--- config.mk ---
export PLATFORM = asap7
export DESIGN_NAME = easyaxi_ar_arb
export DESIGN_NICKNAME = d
export VERILOG_FILES = /design/src/rtl/easyaxi_ar_arb_pkg.sv /design/src/rtl/easyaxi_ar_arb_rr.sv /design/src/rtl/easyaxi_ar_arb.sv
export SDC_FILE = /design/constraint.sdc
export NUM_CORES = 1
export LEC_CHECK = 0
export BUFFER_PORTS_ARGS = -buffer_cell BUFx4_ASAP7_75t_R
export CAP_MARGIN = 20
export CORE_MARGIN = 1
export CORE_UTILIZATION = 45
export CORNER = WC
export CTS_CLUSTER_DIAMETER = 5
export DETAILED_ROUTE_END_ITERATION = 8
export HOLD_SLACK_MARGIN = 12.0
export PLACE_DENSITY = 0.74
export REMOVE_ABC_BUFFERS = 1
export SETUP_SLACK_MARGIN = 30.0
export SLEW_MARGIN = 10
export SYNTH_ARGS = -nofsm -noshare
export SYNTH_HDL_FRONTEND = slang
export SYNTH_SLANG_ARGS = --single-unit
--- constraint.sdc ---
# times in ps, capacitances in fF
create_clock -name clk -period 630 [get_ports clk]
set_input_delay 63 -clock clk [delete_from_list [all_inputs] [get_ports clk]]
set_output_delay 63 -clock clk [all_outputs]
set_load 1 [all_outputs]
--- src/rtl/easyaxi_ar_arb_pkg.sv ---
// ---------------------------------------------------------------------------
// easyaxi_ar_arb_pkg
// Shared AXI sizing constants for the EasyAXI top level and the state
// encoding used by the AR-channel arbiter.
//   AXI_ID_WIDTH   : per-master ARID width
//   AXI_ADDR_WIDTH : ARADDR width
//   AXI_MST_NUM    : number of masters sharing the AR channel
// ---------------------------------------------------------------------------
package easyaxi_ar_arb_pkg;

   localparam int AXI_ID_WIDTH   = 4;
   localparam int AXI_ADDR_WIDTH = 32;
   localparam int AXI_MST_NUM    = 4;

   // IDLE: output register empty; BUSY: output register holds a request
   typedef enum logic {
      ST_IDLE = 1'b0,
      ST_BUSY = 1'b1
   } arb_state_t;

endpackage : easyaxi_ar_arb_pkg

--- src/rtl/easyaxi_ar_arb_rr.sv ---
// ---------------------------------------------------------------------------
// easyaxi_rr_arb
// Combinational round-robin pick. Scans the request vector starting at
// i_ptr, wrapping past N-1 to 0, and reports the first requester.
// Shared between the AR and AW channel arbiters.
//   i_req   : request vector
//   i_ptr   : highest-priority index this cycle
//   o_grant : one-hot grant (zero when no request)
//   o_idx   : binary index of the winner (0 when no request)
//   o_any   : at least one request present
// ---------------------------------------------------------------------------
module easyaxi_rr_arb #(
   parameter int N  = 4,
   parameter int IW = $clog2(N)
) (
   input  logic [N-1:0]  i_req,
   input  logic [IW-1:0] i_ptr,
   output logic [N-1:0]  o_grant,
   output logic [IW-1:0] o_idx,
   output logic          o_any
);

   logic [IW-1:0] w_cand;

   // Walk offsets from farthest to nearest so the nearest requester to
   // i_ptr is the last assignment and therefore the winner.
   always_comb begin
      o_grant = '0;
      o_idx   = '0;
      o_any   = |i_req;
      w_cand  = '0;
      for (int k = N - 1; k >= 0; k--) begin
         w_cand = IW'((int'(i_ptr) + k) % N);
         if (i_req[w_cand]) begin
            o_grant         = '0;
            o_grant[w_cand] = 1'b1;
            o_idx           = w_cand;
         end
      end
   end

endmodule : easyaxi_rr_arb

--- src/rtl/easyaxi_ar_arb.sv ---
// ---------------------------------------------------------------------------
// easyaxi_ar_arb
// Round-robin arbiter sharing one AXI read-address channel between MST_NUM
// masters and a single slave. Granted requests pass through one output
// register; the master index is prefixed onto ARID for R-channel routing.
//   clk, rst          : clock, asynchronous active-high reset
//   enable            : permits new grants
//   axi_mst_arvalid   : per-master request
//   axi_mst_arready   : per-master accept (one-hot or zero)
//   axi_mst_arid      : packed per-master ARIDs
//   axi_mst_araddr    : packed per-master ARADDRs
//   axi_slv_arvalid   : downstream valid (registered)
//   axi_slv_arready   : downstream ready
//   axi_slv_arid      : {master index, ARID} (registered)
//   axi_slv_araddr    : downstream address (registered)
// ---------------------------------------------------------------------------
module easyaxi_ar_arb
   import easyaxi_ar_arb_pkg::*;
#(
   parameter int MST_NUM    = AXI_MST_NUM,
   parameter int ID_WIDTH   = AXI_ID_WIDTH,
   parameter int ADDR_WIDTH = AXI_ADDR_WIDTH
) (
   input  logic                            clk,
   input  logic                            rst,
   input  logic                            enable,
   input  logic [MST_NUM-1:0]              axi_mst_arvalid,
   output logic [MST_NUM-1:0]              axi_mst_arready,
   input  logic [MST_NUM*ID_WIDTH-1:0]     axi_mst_arid,
   input  logic [MST_NUM*ADDR_WIDTH-1:0]   axi_mst_araddr,
   output logic                            axi_slv_arvalid,
   input  logic                            axi_slv_arready,
   output logic [$clog2(MST_NUM)+ID_WIDTH-1:0] axi_slv_arid,
   output logic [ADDR_WIDTH-1:0]           axi_slv_araddr
);

   localparam int IDX_WIDTH = $clog2(MST_NUM);

   arb_state_t             r_state;
   arb_state_t             w_state_next;
   logic [IDX_WIDTH-1:0]   r_rr_ptr;
   logic [IDX_WIDTH+ID_WIDTH-1:0] r_arid;
   logic [ADDR_WIDTH-1:0]  r_araddr;

   logic [MST_NUM-1:0]     w_grant;
   logic [IDX_WIDTH-1:0]   w_idx;
   logic                   w_any;
   logic                   w_take;

   logic [ID_WIDTH-1:0]    w_mst_id   [MST_NUM];
   logic [ADDR_WIDTH-1:0]  w_mst_addr [MST_NUM];

   // Unpack the flat master buses so the winner can be picked by index
   generate
      for (genvar gi = 0; gi < MST_NUM; gi++) begin : g_unpack
         assign w_mst_id[gi]   = axi_mst_arid[gi*ID_WIDTH +: ID_WIDTH];
         assign w_mst_addr[gi] = axi_mst_araddr[gi*ADDR_WIDTH +: ADDR_WIDTH];
      end
   endgenerate

   easyaxi_rr_arb #(
      .N  (MST_NUM),
      .IW (IDX_WIDTH)
   ) u_rr_arb (
      .i_req   (axi_mst_arvalid),
      .i_ptr   (r_rr_ptr),
      .o_grant (w_grant),
      .o_idx   (w_idx),
      .o_any   (w_any)
   );

   // A new request is accepted when the output register is empty or is
   // being emptied this cycle; rst gates it so no master sees ready while
   // the arbiter is held in reset.
   assign w_take = ~rst & enable & w_any &
                   ((r_state == ST_IDLE) | axi_slv_arready);

   assign axi_mst_arready = w_take ? w_grant : '0;

   always_comb begin
      w_state_next = r_state;
      case (r_state)
         ST_IDLE: if (w_take) w_state_next = ST_BUSY;
         ST_BUSY: begin
            if (w_take)               w_state_next = ST_BUSY;
            else if (axi_slv_arready) w_state_next = ST_IDLE;
         end
         default: w_state_next = ST_IDLE;
      endcase
   end

   always_ff @(posedge clk or posedge rst) begin
      if (rst) begin
         r_state  <= ST_IDLE;
         r_rr_ptr <= '0;
         r_arid   <= '0;
         r_araddr <= '0;
      end else begin
         r_state <= w_state_next;
         if (w_take) begin
            r_arid   <= {w_idx, w_mst_id[w_idx]};
            r_araddr <= w_mst_addr[w_idx];
            // Winner drops to lowest priority for the next pick
            if (w_idx == IDX_WIDTH'(MST_NUM - 1))
               r_rr_ptr <= '0;
            else
               r_rr_ptr <= w_idx + 1'b1;
         end
      end
   end

   assign axi_slv_arvalid = (r_state == ST_BUSY);
   assign axi_slv_arid    = r_arid;
   assign axi_slv_araddr  = r_araddr;

endmodule : easyaxi_ar_arb

==> After elaboration in Yosys (flattened, before gate mapping) <==
Cells that the tools add are included.
{ "word_totals": {"register_bits": 41, "in_bits": 152, "elab_cells": 66} }
{ "classes": {"addsub": 4, "magnitude_cmp": 9, "n_eq_ne": 1, "n_mux": 36, "bitwise_logic": 7, "reduce_logical": 5} }
{ "op_table": {"columns": ["cell", "count"], "rows": [
  ["$bmux 32 s2", 1],
  ["$mux 32", 2],
  ["$mux 4", 7],
  ["$lt 2x3->1 const B", 4],
  ["$mux 1", 11],
  ["$mux 2", 5],
  ["$bmux 1 s2", 4],
  ["$bmux 4 s2", 1],
  ["$demux 1 s2", 4],
  ["$ge 2x1->1 const B", 4],
  ["$add 2x1->2 const B", 2],
  ["$add 2x2->2 const B", 2],
  ["$logic_and 1x1->1", 4],
  ["$reduce_or 4->1", 1],
  ["$and 1x1->1", 3],
  ["$ge 3x3->1 const B", 1],
  ["$not 2->3", 1],
  ["$eq 2x2->1 const B", 1],
  ["$not 1->1", 2],
  ["$pmux 1 s2", 1],
  ["$or 1x1->1", 1]
]} }

==> Logic depth before layout (Yosys ltp) <==
{ "logic_depth": {"ltp_word": 11, "depth_mapped": 9, "ltp_nobuf": 5} }

==> Hierarchy <==
From an unflattened synthesis, not the netlist that was laid out.
{ "unflattened": {"cells_unflattened": 459, "hier_area_um2": 51.526} }
{ "by_module_without_submodules": {"columns": ["module", "n_inst", "cells_per_inst", "area_per_inst_um2"], "rows": [
  ["easyaxi_ar_arb", 1, 424, 47.662],
  ["easyaxi_rr_arb", 1, 35, 3.864]
]} }

==> Worst setup path before layout <==
No wires, ideal clock.
{ "synth_path": {"path_type": "in2reg", "startpoint": "input port rst", "endpoint": "register r_araddr[14] (netlist: axi_slv_araddr[14])", "setup_time_ps": 34.0, "arrival_ps": 568.8, "setup_slack_ps": 27.2, "cell_stages": 8, "cell_sequence": "INVx1 AND4x1 BUFx6f AND4x1 BUFx6f BUFx6f AO32x1 OR3x1"} }
{ "synth_via": {"elab_chain_cells": 4} }
{ "synth_rtl": {"columns": ["element", "line_no", "rtl"], "rows": [
  ["start: declaration", "easyaxi_ar_arb.sv:25", "input logic rst,"],
  ["$not 1->1", "easyaxi_ar_arb.sv:75", "assign w_take = ~rst & enable & w_any &"],
  ["$and 1x1->1 (3 in a row)", "easyaxi_ar_arb.sv:75", null],
  ["end signal: assignment", "easyaxi_ar_arb.sv:102", "r_araddr <= w_mst_addr[w_idx];"],
  ["end: declaration", "easyaxi_ar_arb.sv:43", "logic [ADDR_WIDTH-1:0] r_araddr;"]
]} }
Every way passes these cells.
A chain may end at the register's enable or synchronous reset.

==> Final worst setup path <==
{ "layout_path": {"startpoint": "register r_rr_ptr[0]", "endpoint": "output port axi_mst_arready[1]"} }
{ "layout_via": {"elab_chain_cells": 10, "word_cells_on_any_way": 36, "cone_classes": "add/sub: 3; order compare: 8; mux: 21; reduce/logical: 4"} }
{ "layout_rtl": {"columns": ["element", "line_no", "rtl"], "rows": [
  ["start: declaration", "easyaxi_ar_arb.sv:41", "logic [IDX_WIDTH-1:0] r_rr_ptr;"],
  ["start signal: assignment", "easyaxi_ar_arb.sv:107", "r_rr_ptr <= w_idx + 1'b1;"],
  ["$add 2x2->2", "easyaxi_ar_arb_rr.sv:33", "w_cand = IW'((int'(i_ptr) + k) % N);"],
  ["$lt 2x3->1 (not written as such) or $ge 2x1->1 (tied branches)", "easyaxi_ar_arb_rr.sv:36", "o_grant[w_cand] = 1'b1;"],
  ["$logic_and 1x1->1 (not written as such)", "easyaxi_ar_arb_rr.sv:36", null],
  ["$mux 1 (not written as such)", "easyaxi_ar_arb_rr.sv:36", null],
  ["$demux 1 s2", "easyaxi_ar_arb_rr.sv:36", null],
  ["$mux 4 (3 in a row)", "easyaxi_ar_arb_rr.sv:34", "if (i_req[w_cand]) begin"],
  ["$mux 4 *", "easyaxi_ar_arb_rr.sv:34", null],
  ["$mux 4 *", "easyaxi_ar_arb.sv:78", "assign axi_mst_arready = w_take ? w_grant : '0;"],
  ["end: declaration", "easyaxi_ar_arb.sv:28", "output logic [MST_NUM-1:0] axi_mst_arready,"]
]} }
Every way passes the cells marked *; elsewhere a longest branch is shown, timed or not. The select of a mux whose other input is x is not followed.

==> metrics.txt <==
status=complete, no violations; latest clock arrival within the worst-skew pair=82 ps; die extent in y=12.5 um; dpl ws=around 110 ps; clk sinks=a little over 40; CTS tree=done; Hold Vio Cnt, Final=0; CP Capture Type=primary output; PortBufs=~190; TritonCTS Buffers=5; power per cell area=~5400 nW/um^2; Syn-to-layout area delta=43.6%; Iter 0 DRT Violations=around 160; DRC errors left=0; vias in the first global route=4702; post-synth cell types=26; setup repair after global routing missed its margin=no; Boundary Pins=between 150 and 200; GR Overflow Total=0; async set-reset flop share out of synthesis=100%; max-cap violations=0; fraction of layout cells with a size suffix above 1=a little under three fifths; largest net degree at the start of global routing=75; CTS Buffer Depth=2; Seq/Total Area, Yosys=about a third; gr usage total=approximately an eighth; leakage power=between 800 and 900 nW; Setup TNS=0 ps; WL/cell=between 2 and 2.5 um; peak supply drop=~2.2 mV; CTS resizes=0; Root Buffer=BUFx2; Die Wd=12.5 um; ant diodes=0; Fin Clk Skew=slightly above 8 ps; hold crit path type=input pin to register; most frequent cells in the layout=194 x BUFx4, 112 x OA211x2, 45 x INVx1; Rows=38; syn_area_per_cell=about 0.12 sq um; Final period util=between 90% and 100%; Tmin final=between 500 and 600 ps; CP required=567 ps; Worst Setup Start Kind=register; Initial Utilization=46.0%; final core occ=between 60% and 70%; Post-Synthesis Cells=between 300 and 400; GP Congestion=around 0.54; Pins Over Slew Limit=0; DIE AREA=about 160 sq um; CP arrival=approximately 500 ps; Core Box Area=roughly 110 sq um; DR vias/cell=approximately 7.5; maximum clock rate=about 1.8 GHz; first-pass iteration count of the detailed router=4; slew margin rel.=around 22%; # setup viols final=0; final worst slack=approximately 61 ps; HPWL after DPL=1070 um; Detail Route Antenna Nets=0; Syn Std Cell Area=a little under 50 sq um; Yosys Warn Count=1; most used flip-flop cell after synthesis=DFFASRHQNx1; Worst Setup Path Type=register to primary output; Worst-path clk slew=58 ps; H-tree levels=2; Routed WL=between 1500 and 2000 um; worst slew pin tran=~250 ps; most common cell after layout, fill and taps aside=BUFx4; fin nets=~750; first-pass GRT wire length=between 2000 and 2500 um; vias=approximately 5100; Yosys reg bits=slightly above 40; CP Max Fanout=24
area by class of cell:
| type | count | area [sq um] |
|---|---|---|
| Fill cell | 622 | 36.2 |
| Inverter | 47 | 2.08 |
| Sequential cell | 41 | 15.5 |
| Tap cell | 76 | 2.22 |
| Tie cell | 41 | 1.79 |
| Timing Repair Buffer | 208 | 21.0 |
| Multi-Input combinational cell | 258 | 27.5 |
| Clock buffer | 7 | 0.612 |
Yosys cell counts, drive strengths merged (2+ instances only):
cell       count  share of area (%)
INV           47                4.2
OAI21          2               0.47
AO22           3               0.80
AND3           3               0.53
BUF           49                8.5
AO21           6                1.1
NOR2          36                6.4
AND2           3               0.53
AND4           2               0.41
DFFASRHQN     41                 32
NAND2          6                1.1
OR3           36                6.4
OA21           5                1.0
OA211        111                 26
OR2            3               0.53
AO32          36                8.5
through the flow:
stage,std cells,instance area [sq um],hold slack (ps),power (W)
2_1_floorplan,386,46.8,78.1,0.000262
3_3_place_gp,666,69.7,83.1,0.000348
3_5_place_dp,666,69.7,84.3,0.000350
4_1_cts,673,70.3,12.1,0.000381
5_1_grt,678,70.7,28.0,0.000399
6_report,678,70.7,35.7,0.000384
per-layer routing:
layer  vias to the layer above  wire length (um)  track usage, %
M4                         113               234            4.11
M7                           -                 0               0
M1                        1864                 -               -
M6                           0                 0               0
M3                         465               714            22.2
M5                           0               105            4.39
M2                        2672               506            26.7
report_power, final:
group	internal (W)	switching, W
Clock	0.0000117	0.0000196
Combinational	0.000137	0.0000987
Sequential	0.0000966	0.0000202
registers in the layout (all words and copies together) (netlist names):
| name | count |
|---|---|
| axi_slv_arvalid | 1 |
| axi_slv_araddr | 32 |
| r_rr_ptr | 2 |
| axi_slv_arid | 6 |
kinds of logic after synthesis:
logic type             count (synthesis)  synth area share, %
AO/OA/AOI/OAI                        166                 39.2
buffers and inverters                 96                 12.7
AND/OR/NAND/NOR                       90                 16.1
flip-flops                            41                 31.6
XOR/XNOR                               1                0.326
other                                  1               0.0888
worst max-delay path, cell delays in order, from the launching register on:
cell and delay (ps):
DFFASRHQNx1 131, NAND2x1 46, OA211x2 102, OA21x2 67, AND3x1 40, BUFx4 37
worst paths after layout:
kind	start	end	slack, ps	cells after the start
setup reg to reg	r_rr_ptr[0]	axi_slv_araddr[21]	97	6
setup / recovery	r_rr_ptr[0]	axi_mst_arready[1]	61	5
hold / removal	enable	axi_slv_arvalid	36	3
min in group asynchronous	rst	axi_slv_araddr[3]	56	3
max in group asynchronous	rst	axi_slv_arid[5]	516	3
hold reg to reg	axi_slv_arid[4]	axi_slv_arid[4]	82	1
timing repair:
item,CTS,global route
setup buffers,0,3
hold buffers,0,1
setup endpoints to repair,0,3
endpoints found under the hold margin,0,1
Note: power is estimated with default switching activity, not from simulation.
